$ cat src/rtl/lcd_pixel_gen.sv
// lcd_pixel_gen: 800x480 test-pattern source (bars/grid/gradient/bouncing box), 1-cycle latency.
// Define PIXGEN_BORDER_EN to overlay a 2-pixel green border on every pattern.
module lcd_pixel_gen #(
    parameter int H_ACTIVE           = 800,
    parameter int V_ACTIVE           = 480,
    parameter int BOX_SIZE           = 64,
    parameter int STEP               = 2,
    parameter int FRAMES_PER_PATTERN = 120
) (
    input  logic        CLK,
    input  logic        RST_n,
    input  logic        DEN,
    input  logic        VD,
    input  logic [10:0] Columna,
    input  logic [9:0]  Fila,
    input  logic        NEXT,
    output logic [7:0]  R,
    output logic [7:0]  G,
    output logic [7:0]  B,
    output logic        DEN_O,
    output logic [1:0]  PATTERN
);
    typedef enum logic [1:0] {BARS, GRID, GRAD, BOX} pat_t;

    localparam int CW = $clog2(FRAMES_PER_PATTERN);
    localparam logic [CW-1:0] LAST = CW'(FRAMES_PER_PATTERN - 1);
    localparam logic signed [11:0] X_MAX = 12'(H_ACTIVE - BOX_SIZE);
    localparam logic signed [11:0] Y_MAX = 12'(V_ACTIVE - BOX_SIZE);
    localparam logic signed [11:0] ST = 12'(STEP);
    localparam logic signed [11:0] BS = 12'(BOX_SIZE);

    pat_t state, state_nx;
    logic vd_d, pend, tick, advance;
    logic [CW-1:0] cnt;
    logic signed [11:0] x, y, x_step, y_step, col, row;
    logic x_neg, y_neg;
    logic [2:0] bar;
    logic grid_on, in_box;
    logic [23:0] pix, pix_o;

    assign tick    = vd_d & ~VD;
    assign advance = tick & (pend | NEXT | (cnt == LAST));

    always_ff @(posedge CLK or negedge RST_n) begin
        if (!RST_n) begin
            vd_d <= 1'b1;
            pend <= 1'b0;
            cnt  <= '0;
        end else begin
            vd_d <= VD;
            if (advance) begin
                pend <= 1'b0;
                cnt  <= '0;
            end else begin
                if (NEXT)
                    pend <= 1'b1;
                if (tick)
                    cnt <= cnt + 1'b1;
            end
        end
    end

    always_ff @(posedge CLK or negedge RST_n) begin
        if (!RST_n)
            state <= BARS;
        else
            state <= state_nx;
    end

    always_comb begin
        state_nx = advance ? pat_t'(state + 2'd1) : state;
    end

    always_comb begin
        PATTERN = state;
    end

    // Reaching a limit exactly already flips direction, so the next step moves away.
    assign x_step = x_neg ? x - ST : x + ST;
    assign y_step = y_neg ? y - ST : y + ST;

    always_ff @(posedge CLK or negedge RST_n) begin
        if (!RST_n) begin
            x     <= '0;
            y     <= '0;
            x_neg <= 1'b0;
            y_neg <= 1'b0;
        end else if (tick) begin
            x     <= x_step >= X_MAX ? X_MAX : x_step <= 12'sd0 ? 12'sd0 : x_step;
            x_neg <= x_step >= X_MAX ? 1'b1 : x_step <= 12'sd0 ? 1'b0 : x_neg;
            y     <= y_step >= Y_MAX ? Y_MAX : y_step <= 12'sd0 ? 12'sd0 : y_step;
            y_neg <= y_step >= Y_MAX ? 1'b1 : y_step <= 12'sd0 ? 1'b0 : y_neg;
        end
    end

    assign bar     = 3'(Columna / 11'd100);
    assign col     = $signed({1'b0, Columna});
    assign row     = $signed({2'b0, Fila});
    assign grid_on = (Columna[5:0] == 6'd0) || (Fila[5:0] == 6'd0) ||
                     (Columna == 11'(H_ACTIVE - 1)) || (Fila == 10'(V_ACTIVE - 1));
    assign in_box  = (col >= x) && (col < x + BS) && (row >= y) && (row < y + BS);

    // Bar colour bits fall straight out of the bar index: R=~i[1], G=~i[2], B=~i[0].
    always_comb begin
        pix = state == BARS ? {{8{~bar[1]}}, {8{~bar[2]}}, {8{~bar[0]}}} :
              state == GRID ? {24{grid_on}} :
              state == GRAD ? {Columna[9:2], Fila[8:1], 8'h80} :
              in_box        ? 24'hFF0000 : 24'h000040;
    end

`ifdef PIXGEN_BORDER_EN
    always_comb begin
        pix_o = (Columna < 11'd2 || Columna >= 11'(H_ACTIVE - 2) ||
                 Fila < 10'd2 || Fila >= 10'(V_ACTIVE - 2)) ? 24'h00FF00 : pix;
    end
`else
    always_comb begin
        pix_o = pix;
    end
`endif

    always_ff @(posedge CLK or negedge RST_n) begin
        if (!RST_n) begin
            {R, G, B} <= '0;
            DEN_O     <= 1'b0;
        end else begin
            {R, G, B} <= DEN ? pix_o : 24'h0;
            DEN_O     <= DEN;
        end
    end
endmodule

$ cat config.mk
export PLATFORM = ihp-sg13g2
export DESIGN_NAME = lcd_pixel_gen
export DESIGN_NICKNAME = d
export VERILOG_FILES = /design/src/rtl/lcd_pixel_gen.sv
export SDC_FILE = /design/constraint.sdc
export NUM_CORES = 1
export LEC_CHECK = 0
export BUFFER_PORTS_ARGS = -buffer_cell sg13g2_buf_2
export CAP_MARGIN = 25
export CELL_PAD_IN_SITES_DETAIL_PLACEMENT = 0
export CELL_PAD_IN_SITES_GLOBAL_PLACEMENT = 1
export CORE_ASPECT_RATIO = 0.7
export CORE_MARGIN = 24
export CORE_UTILIZATION = 49
export DETAILED_ROUTE_END_ITERATION = 6
export GPL_TIMING_DRIVEN = 0
export PLACE_DENSITY_LB_ADDON = 0.1
export RECOVER_POWER = 100
export SETUP_SLACK_MARGIN = 0.05
export SLEW_MARGIN = 0
export SYNTH_ARGS = -nofsm -noshare
export SYNTH_HDL_FRONTEND = slang
export SYNTH_SLANG_ARGS = --single-unit
$ cat constraint.sdc
create_clock -name CLK -period 4.7 [get_ports CLK]
set_clock_uncertainty 0.1 [all_clocks]
set_input_delay 0.47 -clock CLK [delete_from_list [all_inputs] [get_ports CLK]]
set_output_delay 0.47 -clock CLK [all_outputs]
set_load 0.01 [all_outputs]
==> results of run 1 <==
final cells by class:
| class | count | area, sq um | area share (%) |
|---|---|---|---|
| multi-input cells | 417 | 4060 | 50.2 |
| flip-flops and latches | 50 | 2450 | 30.3 |
| repair buffers | 88 | 671 | 8.31 |
| plain buffers | 49 | 439 | 5.43 |
| inverters | 40 | 218 | 2.69 |
| clock buffers | 9 | 212 | 2.63 |
| clock inverters | 6 | 32.7 | 0.404 |
where the power goes:
part | internal (mW) | total [mW] | switching (mW)
combinational | 0.250 | 0.618 | 0.368
sequential | 0.730 | 0.766 | 0.0360
clock | 0.145 | 0.257 | 0.112
sequential cells by signal (all words and copies together) (netlist names):
signal and flops:
x_neg 1, R 8, y 8, cnt 7, x 9, PATTERN 2, pend 1, B 3
y_neg 1, vd_d 1, DEN_O 1, G 8
per-stage QoR:
step,std cells,setup WS (ps)
floorplan,556,2740
global placement,605,2360
detailed placement,644,2290
CTS,659,2480
global route,659,1850
finish,659,2000
path summary, 6_finish.rpt:
path	endpoint	from
setup reg to reg	x[2]$_DFFE_PN0P_	x[1]$_DFFE_PN0P_
setup / recovery	x[2]$_DFFE_PN0P_	x[1]$_DFFE_PN0P_
hold / removal	cnt[1]$_DFFE_PN0P_	cnt[0]$_DFFE_PN0P_
max in group asynchronous	cnt[4]$_DFFE_PN0P_	RST_n
hold reg to reg	cnt[1]$_DFFE_PN0P_	cnt[0]$_DFFE_PN0P_
min in group asynchronous	y[8]$_DFFE_PN0P_	RST_n
cells in the mapped netlist (all sizes together):
cell type and instances:
a21o 15, a21oi 44, a221oi 14, a22oi 19, and2 11, and3 5
and4 2, buf 49, dfrbpq 50, inv 40, mux2 6, nand2 66
nand2b 20, nand3 20, nand3b 3, nand4 11, nor2 35, nor2b 13
nor3 25, nor4 7, o21ai 68, or2 10, or3 4, or4 4
xnor2 11, xor2 4
layer usage:
| layer | vias to the layer above | global-route usage [%] |
|---|---|---|
| Metal5 | - | 0 |
| Metal1 | 2166 | - |
| Metal3 | 102 | 13.1 |
| Metal2 | 1859 | 17.4 |
| Metal4 | 4 | 0 |
logic make-up (layout without fill, tap and decap cells):
kind of cell	Yosys count	after routing	share of synthesized area [%]
buf+inv	89	192	9.30
simple gates	236	236	29.6
flops	50	50	34.0
compound gates	160	160	22.5
xor+xnor	15	15	3.03
mux	6	6	1.51
critical path, cell delays in order, from the launching register on:
cell	delay, ps
dfrbpq_1	160
dlygate4sd3_1	380
buf_1	190
nand4_1	260
nor2b_1	90
buf_1	180
and4_1	240
nor2_1	70
a22oi_1	100
o21ai_1	160
nand2b_1	220
nor2_1	230
nand2_1	90
o21ai_1	90
==> summary.md, run 1 <==
| Metric | Value |
|---|---|
| Die Width | 193 um |
| Initial antenna violation count | 0 |
| Cell count after synthesis | 556 |
| Number of antenna diodes | 0 |
| Element type at the critical path end | flip-flop |
| Tmin final | 2700 ps |
| Clock sinks | 50 |
| Synth warn | 1 |
| Vias in the first global route | 4153 |
| First-pass GRT wire length | 25700 um |
| Syn Area/Cell | 12.9 sq um |
| Distinct cells, synth | 33 |
| Pins over their fanout limit | 0 |
| Worst-Skew Late Latency | 170 ps |
| Postcts setup bufs | 0 |
| Final Hold Viols | 0 |
| Slew @ Worst Pin | 430 ps |
| Cell Area, Placed | 7930 sq um |
| Seq cells post-synth | 50 |
| Num ports | 53 |
| Vias | 4131 |
| Hold/Removal Path Class | flip-flop to flip-flop |
| Outcome | finished, final reports clean |
| Die Ht | 149 um |
| # H-tree levels | 3 |
| Die ar. | 28800 sq um |
| Filler cell count in the final layout | 845 |
| Gpl congestion | 0.501 |
| Max Freq | 370 MHz |
| Clock transition at path regs | 30 ps |
| Number of port buffers | 49 |
| DRT Wirelength | 15600 um |
| Highest ir drop seen on vdd | 3.56 mV |
| Pin count of the biggest net entering global routing | 9 |
| Tot Pwr | 1.64 mW |
| Fin nets | 681 |
| Commonest non-fill, non-tap cell in the layout | buf_1 |
| CTS Root Cell | buf_8 |
| Static Leakage | 413 nW |
| Vias per cell | 6.27 |
| Critical Path Fanout Max | 8 |
| Mapped cell area | 7200 sq um |
| R2R depth | 13 |
| Slew HR | 82.9% |
| Total gr overflow | 0 |
| Post_cts resized | 0 |
| DRT Pass-1 Iters | 5 |
| Wire length on Metal3 | 7670 um |
| Slew Limit Fails | 0 |
| Net Count, Synth | 582 |
| Hold Slack | 204 ps |
| Critical path class | flip-flop to flip-flop |
| Uppermost routed layer | Metal5 |
| Critical path startpoint category | flip-flop |
| DR iter-0 viols | 330 |
| RSZ-0062 raised after global routing | false |
| Leading cell types in the layout, fill and taps excluded | 109 x buf_1, 68 x o21ai_1, 66 x nand2_1 |
| Post-route cell area | 8080 sq um |
| Starting Density | 50.7% |
| Top cells by area, synth | dfrbpq_1 34%, o21ai_1 8.6%, nand2_1 6.7% |
| Hold path depth | 2 |
| GRT Overall Usage | 7.51% |
| # setup viols final | 0 |
| Core region area | 14200 sq um |
| Metal4 wire len | 377 um |
| Pwr Density | 203 nW/um^2 |
| Share of cells above drive strength 1 | 6.22% |
| Sequential area share after synthesis | 34.0% |
| Setup TNS | 0 ps |
| Wl on Metal2 | 7540 um |
| Synth-to-layout area growth | 12.3% |
| Area fraction of the dominant cell type after synthesis | 34.0% |
| Leading area contributor after synthesis | dfrbpq_1 |
| R2R setup slack | 2000 ps |
| Critical Path RT | 4640 ps |
| Num rows | 26 |
| Final period utilization | 57.5% |
| CP Data Arrival Time | 2640 ps |
| Post-DP HPWL | 12700 um |
| Drt drc | 0 |
| Max cap viols | 0 |
| Max clock buf depth | 2 |
| DRT antenna net count | 0 |
| Core Util, Final | 56.9% |
| CTS tree | done |
| Wirelength per Cell | 23.7 um |
| Number of CTS-inserted buffers | 9 |
| Tapcell count | 0 |
| Hold buffers post-CTS | 0 |
Note: power is estimated with default switching activity, not from simulation.
==> run 2: changes to the inputs <==
Settings changed: CORE_UTILIZATION 49 to 41.
Clock period 4.7 ns to 2.3 ns, I/O delays scaled along.
==> run 2 against run 1 <==
  * Global-route usage fell by 0.81 points
  * Count of clock-buffer cells in the layout unchanged
  * Critical path depth grew 1
  * Flip-flop and latch count is the same
  * Final cell count grew 0.91%
  * First-iteration DRC count is 23% lower
  * Critical endpoint is now x[8]$_DFFE_PN0P_
  * Largest cell class unchanged
  * Largest power group unchanged
  * Highest routed layer unchanged
==> summary.md, run 2 (synthesized netlist as in run 1, its figures left out) <==
| Metric | Value |
|---|---|
| Final period utilization | 92.1% (+35 points) |
| Max cap viols | 0 (unchanged) |
| Cell Chain, Critical Path | buf_8, buf_1, nand4_1, nor2b_1, buf_2, and4_1, nor2_1, a22oi_1, o21ai_1, nand2b_1, buf_1, nor3_1, o21ai_1, o21ai_1 |
| # setup viols final | 0 (unchanged) |
| Num ports | 53 (unchanged) |
| Post-Place Cells | 645 (+0.16%) |
| Worst-Skew Late Latency | 180 ps (about the same) |
| Static Leakage | 560 nW (+36%) |
| Die ar. | 32800 sq um (+14%) |
| Die Ht | 159 um (+6.3%) |
| Filler cell count in the final layout | 1063 (+26%) |
| GRT Overall Usage | 6.70% (-0.81 points) |
| Wirelength per Cell | 24.6 um (+3.9%) |
| First-pass GRT wire length | 26300 um (+2.2%) |
| Drt drc | 0 (unchanged) |
| Gpl congestion | 0.528 (+5.4%) |
| Post-DP HPWL | 13300 um (+4.2%) |
| CP Data Arrival Time | 2060 ps (-580 ps) |
| Vias per cell | 6.27 (about the same) |
| Final Hold Viols | 0 (unchanged) |
| Total gr overflow | 0 (unchanged) |
| Tmin final | 2120 ps (-582 ps) |
| Slew @ Worst Pin | 376 ps (-53.9 ps) |
| Clock transition at path regs | 30 ps (about the same) |
| Core Util, Final | 48.7% (-8.2 points) |
| Max Freq | 472 MHz (+27%) |
| Die Width | 206 um (+7.0%) |
| Initial antenna violation count | 0 (unchanged) |
| DP Worst Slack | 94.3 ps (-2200 ps) |
| # H-tree levels | 3 (unchanged) |
| DR iter-0 viols | 254 (-23%) |
| Max clock buf depth | 2 (unchanged) |
| CTS tree | done |
| Fin cells | 665 (+0.91%) |
| RSZ-0062 raised after global routing | false |
| Worst setup margin | 182 ps (-1820 ps) |
| Vias | 4171 (+0.97%) |
| Vias in the first global route | 4256 (+2.5%) |
| Core region area | 16700 sq um (+18%) |
| Highest ir drop seen on vdd | 5.09 mV (+43%) |
| Register Area | 2450 sq um (unchanged) |
| Slew Limit Fails | 0 (unchanged) |
| Max incr delay on CP | 210 ps (-170 ps) |
| Largest register FFs | 9 (unchanged) |
| Tapcell count | 0 (unchanged) |
| CTS Root Cell | buf_8 |
| Area occupied by multi-input gates | 4070 sq um (+0.22%) |
| Element type at the critical path end | flip-flop |
| Number of antenna diodes | 0 (unchanged) |
| Critical-path top delay cell | and4_1 |
| Slew HR | 85.0% (+2.2 points) |
| Tot Pwr | 3.38 mW (+110%) |
| Number of port buffers | 49 (unchanged) |
| DRT Wirelength | 16400 um (+4.8%) |
| Commonest non-fill, non-tap cell in the layout | buf_1 |
| Number of CTS-inserted buffers | 9 (unchanged) |
| Pin count of the biggest net entering global routing | 9 (unchanged) |
| Leading cell types in the layout, fill and taps excluded | 112 x buf_1, 68 x o21ai_1, 66 x nand2_1 |
| Num rows | 28 (+7.7%) |
| Setup TNS | 0 ps (unchanged) |
| Clock sinks | 50 (unchanged) |
| Starting Density | 43.1% (-7.6 points) |
| DRT antenna net count | 0 (unchanged) |
| Hold/Removal Path Class | primary input to flip-flop |
| Critical path startpoint category | flip-flop |
| Share of cells above drive strength 1 | 7.07% (+0.85 points) |
| Critical path class | flip-flop to flip-flop |
| Fin nets | 687 (+0.88%) |
| Outcome | finished, final reports clean |
| Hold buffers post-CTS | 0 (unchanged) |
| Synth-to-layout area growth | 13.2% |
| Pwr Density | 415 nW/um^2 (+100%) |
| DRT Pass-1 Iters | 4 (-1) |
| Largest Register | x |
| Worst path most repeated cell | o21ai_1 |
| Critical Path Fanout Max | 8 (unchanged) |
| Critical Path RT | 2240 ps (-2400 ps) |
| Pins over their fanout limit | 0 (unchanged) |
-- run 2: changes by cell type in the layout (fill, tap and decap cells not counted) --
cell	delta
dlygate4sd3_1	-1
a21oi_2	+1
nor2_2	+1
buf_8	+1
a21oi_1	-1
buf_2	+3
buf_1	+3
nor2_1	-1
-- run 2: metal layers --
| layer | wire length (um) | global-route usage [%] |
|---|---|---|
| Metal5 | 2 | 0 |
| Metal4 | 432 | 0.132 |
| Metal3 | 8260 | 12.3 |
| Metal2 | 7670 | 14.5 |
-- run 2: timing repair --
action / CTS / global route
setup endpoints to repair: 0 / 13
gates resized for setup: 0 / 1
setup buffers: 0 / 5
-- run 2: area by class of cell --
class | count | share of cell area [%]
Multi-Input combinational cell | 417 | 49.9
Clock buffer | 9 | 2.61
Inverter | 40 | 2.67
Sequential cell | 50 | 30.1
Buffer | 49 | 5.50
Timing Repair Buffer | 94 | 8.82
Clock inverter | 6 | 0.401
-- run 2: worst paths after layout --
path,start,end,slack (ps),cells after the start
setup reg to reg,x[2]$_DFFE_PN0P_,x[8]$_DFFE_PN0P_,180,14
setup / recovery,x[2]$_DFFE_PN0P_,x[8]$_DFFE_PN0P_,180,14
min in group asynchronous,RST_n,x[6]$_DFFE_PN0P_,440,3
hold reg to reg,cnt[0]$_DFFE_PN0P_,cnt[1]$_DFFE_PN0P_,200,2
hold / removal,DEN,DEN_O$_DFF_PN0_,50,1
max in group asynchronous,RST_n,PATTERN[1]$_DFFE_PN0P_,1230,4
-- run 2: per-stage QoR --
stage	hold WS [ps]	cell area [sq um]
floorplan	162	7200
global placement	188	7640
detailed placement	193	7930
CTS	34.7	8180
global route	40.7	8140
finish	54.1	8140
-- run 2: critical path: cells and delay by family, from the launching register on --
family	cells	cell delay, ps
flops	1	190
simple gates	6	820
buf+inv	4	480
compound gates	4	380
-- run 2: power by group --
| part | internal (mW) | total (mW) | switching (mW) |
|---|---|---|---|
| Sequential | 1.49 | 1.56 | 0.0704 |
| Combinational | 0.529 | 1.29 | 0.763 |
| Clock | 0.296 | 0.527 | 0.231 |
| Total | 2.32 | 3.38 | 1.06 |
==> run 3: changes to the inputs <==
Settings changed: CAP_MARGIN 25 to default, CORE_UTILIZATION 41 to 46.
Clock period 2.3 ns to 2.05 ns, I/O delays scaled along.
==> run 3 against run 2 <==
  * Flip-flop and latch count is the same
  * Worst setup slack lost 68 ps
  * Clock power grew 12%
  * Final cell count grew 2.4%
  * Core utilization grew 6.4 points
  * Sequential share of layout area shrank 0.89 points
  * Register-to-register slack lost 70 ps
  * Routed wire length grew 3.9%
  * Non-clock buffer count grew 16
  * Fmax grew 9.4%
  * Largest cell class unchanged
==> summary.md, run 3 (synthesized netlist as in run 1, its figures left out) <==
| Metric | Value |
|---|---|
| DRT Wirelength | 17000 um (+3.9%) |
| Worst path most repeated cell | o21ai_1 |
| Pwr Density | 468 nW/um^2 (+13%) |
| Core Util, Final | 55.1% (+6.4 points) |
| DRT antenna net count | 0 (unchanged) |
| DP Worst Slack | -155 ps (-250 ps) |
| Static Leakage | 459 nW (-18%) |
| Critical Path RT | 1990 ps (-250 ps) |
| Final period utilization | 94.4% (+2.3 points) |
| Core region area | 15200 sq um (-8.8%) |
| DRT Pass-1 Iters | 5 (+1) |
| Post-route cell area | 8400 sq um (+3.1%) |
| Hold/Removal Path Class | primary input to flip-flop |
| Element type at the critical path end | flip-flop |
| Critical Path Fanout Max | 8 (unchanged) |
| Max incr delay on CP | 190 ps (-20 ps) |
| Starting Density | 47.2% (+4.2 points) |
| Register Area | 2450 sq um (about the same) |
| Synth-to-layout area growth | 16.7% |
| CTS tree | done |
| # setup viols final | 0 (unchanged) |
| Clock sinks | 50 (unchanged) |
| Share of cells above drive strength 1 | 10.9% (+3.8 points) |
| Vias | 4374 (+4.9%) |
| Critical path startpoint category | flip-flop |
| Slew HR | 86.4% (+1.4 points) |
| CP Data Arrival Time | 1870 ps (-190 ps) |
| Drt drc | 0 (unchanged) |
| Critical-path top delay cell | dfrbpq_1 |
| Vias in the first global route | 4326 (+1.6%) |
| Tmin final | 1940 ps (-182 ps) |
| Worst-Skew Late Latency | 180 ps (about the same) |
| Fin nets | 703 (+2.3%) |
| Worst setup margin | 114 ps (-67.9 ps) |
| Wirelength per Cell | 25.0 um (+1.4%) |
| Total gr overflow | 0 (unchanged) |
| Largest register FFs | 9 (unchanged) |
| Gpl congestion | 0.515 (-2.3%) |
| Hold Slack | 61.5 ps (+7.36 ps) |
| Num ports | 53 (unchanged) |
| Area occupied by multi-input gates | 4110 sq um (+0.98%) |
| Number of CTS-inserted buffers | 9 (unchanged) |
| Max cap viols | 0 (unchanged) |
| # H-tree levels | 3 (unchanged) |
| Max clock buf depth | 2 (unchanged) |
| Die ar. | 30200 sq um (-8.0%) |
| GRT Overall Usage | 7.49% (+0.79 points) |
| First-pass GRT wire length | 26800 um (+2.2%) |
| Outcome | finished, final reports clean |
| Vias per cell | 6.42 (+2.4%) |
| Tapcell count | 0 (unchanged) |
| Filler cell count in the final layout | 922 (-13%) |
| Pin count of the biggest net entering global routing | 9 (unchanged) |
| DR iter-0 viols | 329 (+30%) |
| Final Hold Viols | 0 (unchanged) |
| Die Width | 198 um (-4.3%) |
| Max Freq | 516 MHz (+9.4%) |
| Leading cell types in the layout, fill and taps excluded | 109 x buf_1, 68 x o21ai_1, 64 x nand2_1 |
| Largest Register | x |
| Num rows | 27 (-3.6%) |
| CTS Root Cell | buf_8 |
| Clock transition at path regs | 30 ps (about the same) |
| Cell Area, Placed | 7930 sq um (about the same) |
| Number of antenna diodes | 0 (unchanged) |
| Number of port buffers | 49 (unchanged) |
| RSZ-0062 raised after global routing | true |
| Post-DP HPWL | 13200 um (-0.74%) |
| Pins over their fanout limit | 0 (unchanged) |
| Slew @ Worst Pin | 342 ps (-34.3 ps) |
| Cell Chain, Critical Path | buf_8, buf_4, nand4_1, nor2b_1, buf_1, a221oi_1, or3_1, a22oi_1, o21ai_1, nand2b_2, nor2_2, o21ai_1, o21ai_1 |
| Fin cells | 681 (+2.4%) |
| Commonest non-fill, non-tap cell in the layout | buf_1 |
| Slew Limit Fails | 0 (unchanged) |
| Initial antenna violation count | 0 (unchanged) |
| Highest ir drop seen on vdd | 4.67 mV (-8.3%) |
| R2R setup slack | 110 ps (-70 ps) |
| Critical path class | flip-flop to flip-flop |
| Post-Place Cells | 644 (-0.16%) |
| Die Ht | 153 um (-3.9%) |
## run 3: cell count changes in the layout (fill, tap and decap cells not counted), moves of 2 or more
cell / previous run / this run
buf_2: 26 / 39
buf_1: 112 / 109
buf_8: 14 / 17
nor3_1: 23 / 20
nor3_2: 2 / 5
buf_4: 0 / 2
nand2_1: 66 / 64
nand2_2: 0 / 2
## run 3: final cells by class
type | count | area share [%]
plain buffers | 49 | 5.40
inverters | 40 | 2.61
clock inverters | 6 | 0.389
repair buffers | 110 | 11.0
clock buffers | 9 | 2.53
flip-flops and latches | 50 | 29.2
multi-input cells | 417 | 48.9
## run 3: power breakdown
group | switching, mW | total [mW] | internal, mW
registers | 0.0881 | 1.76 | 1.67
logic | 0.898 | 1.58 | 0.680
clock network | 0.256 | 0.588 | 0.332
## run 3: worst max-delay path: cells and delay by family, from the launching register on
family,cells,cell delay (ps)
AOI/OAI and AO/OA,5,520
buffers and inverters,3,310
DFF,1,190
and+or+nand+nor,5,690
## run 3: path summary, 6_finish.rpt
| kind | start | endpoint | cells after the start |
|---|---|---|---|
| max in group asynchronous | RST_n | G[6]$_DFF_PN0_ | 5 |
| min in group asynchronous | RST_n | x[9]$_DFFE_PN0P_ | 2 |
| setup / recovery | x[1]$_DFFE_PN0P_ | x[8]$_DFFE_PN0P_ | 13 |
| hold / removal | VD | vd_d$_DFF_PN1_ | 2 |
| hold reg to reg | cnt[0]$_DFFE_PN0P_ | cnt[1]$_DFFE_PN0P_ | 2 |
| setup reg to reg | x[1]$_DFFE_PN0P_ | x[8]$_DFFE_PN0P_ | 13 |
## run 3: what timing repair did
| item | 4_1_cts | 5_1_grt |
|---|---|---|
| resized for setup | 1 | 27 |
| setup buffers | 5 | 16 |
| hold endpoints to repair | 0 | 1 |
| hold buffers | 0 | 1 |
| cloned | 0 | 0 |
| pin swaps | 3 | 13 |
| setup endpoints to repair | 15 | 34 |
## run 3: layer usage
| metal | vias to the layer above | wire, um | GRT usage [%] |
|---|---|---|---|
| Metal1 | 2214 | - | - |
| Metal2 | 2035 | 8200 | 17.4 |
| Metal3 | 123 | 8160 | 13.0 |
| Metal4 | 2 | 612 | 0.0292 |
| Metal5 | - | 32 | 0 |
## run 3: per-stage QoR
step	setup TNS, ps	total power [mW]
2_1_floorplan	0	2.77
3_3_place_gp	-195	3.14
3_5_place_dp	-1910	3.24
4_1_cts	0	3.90
5_1_grt	0	4.17
6_report	0	3.93
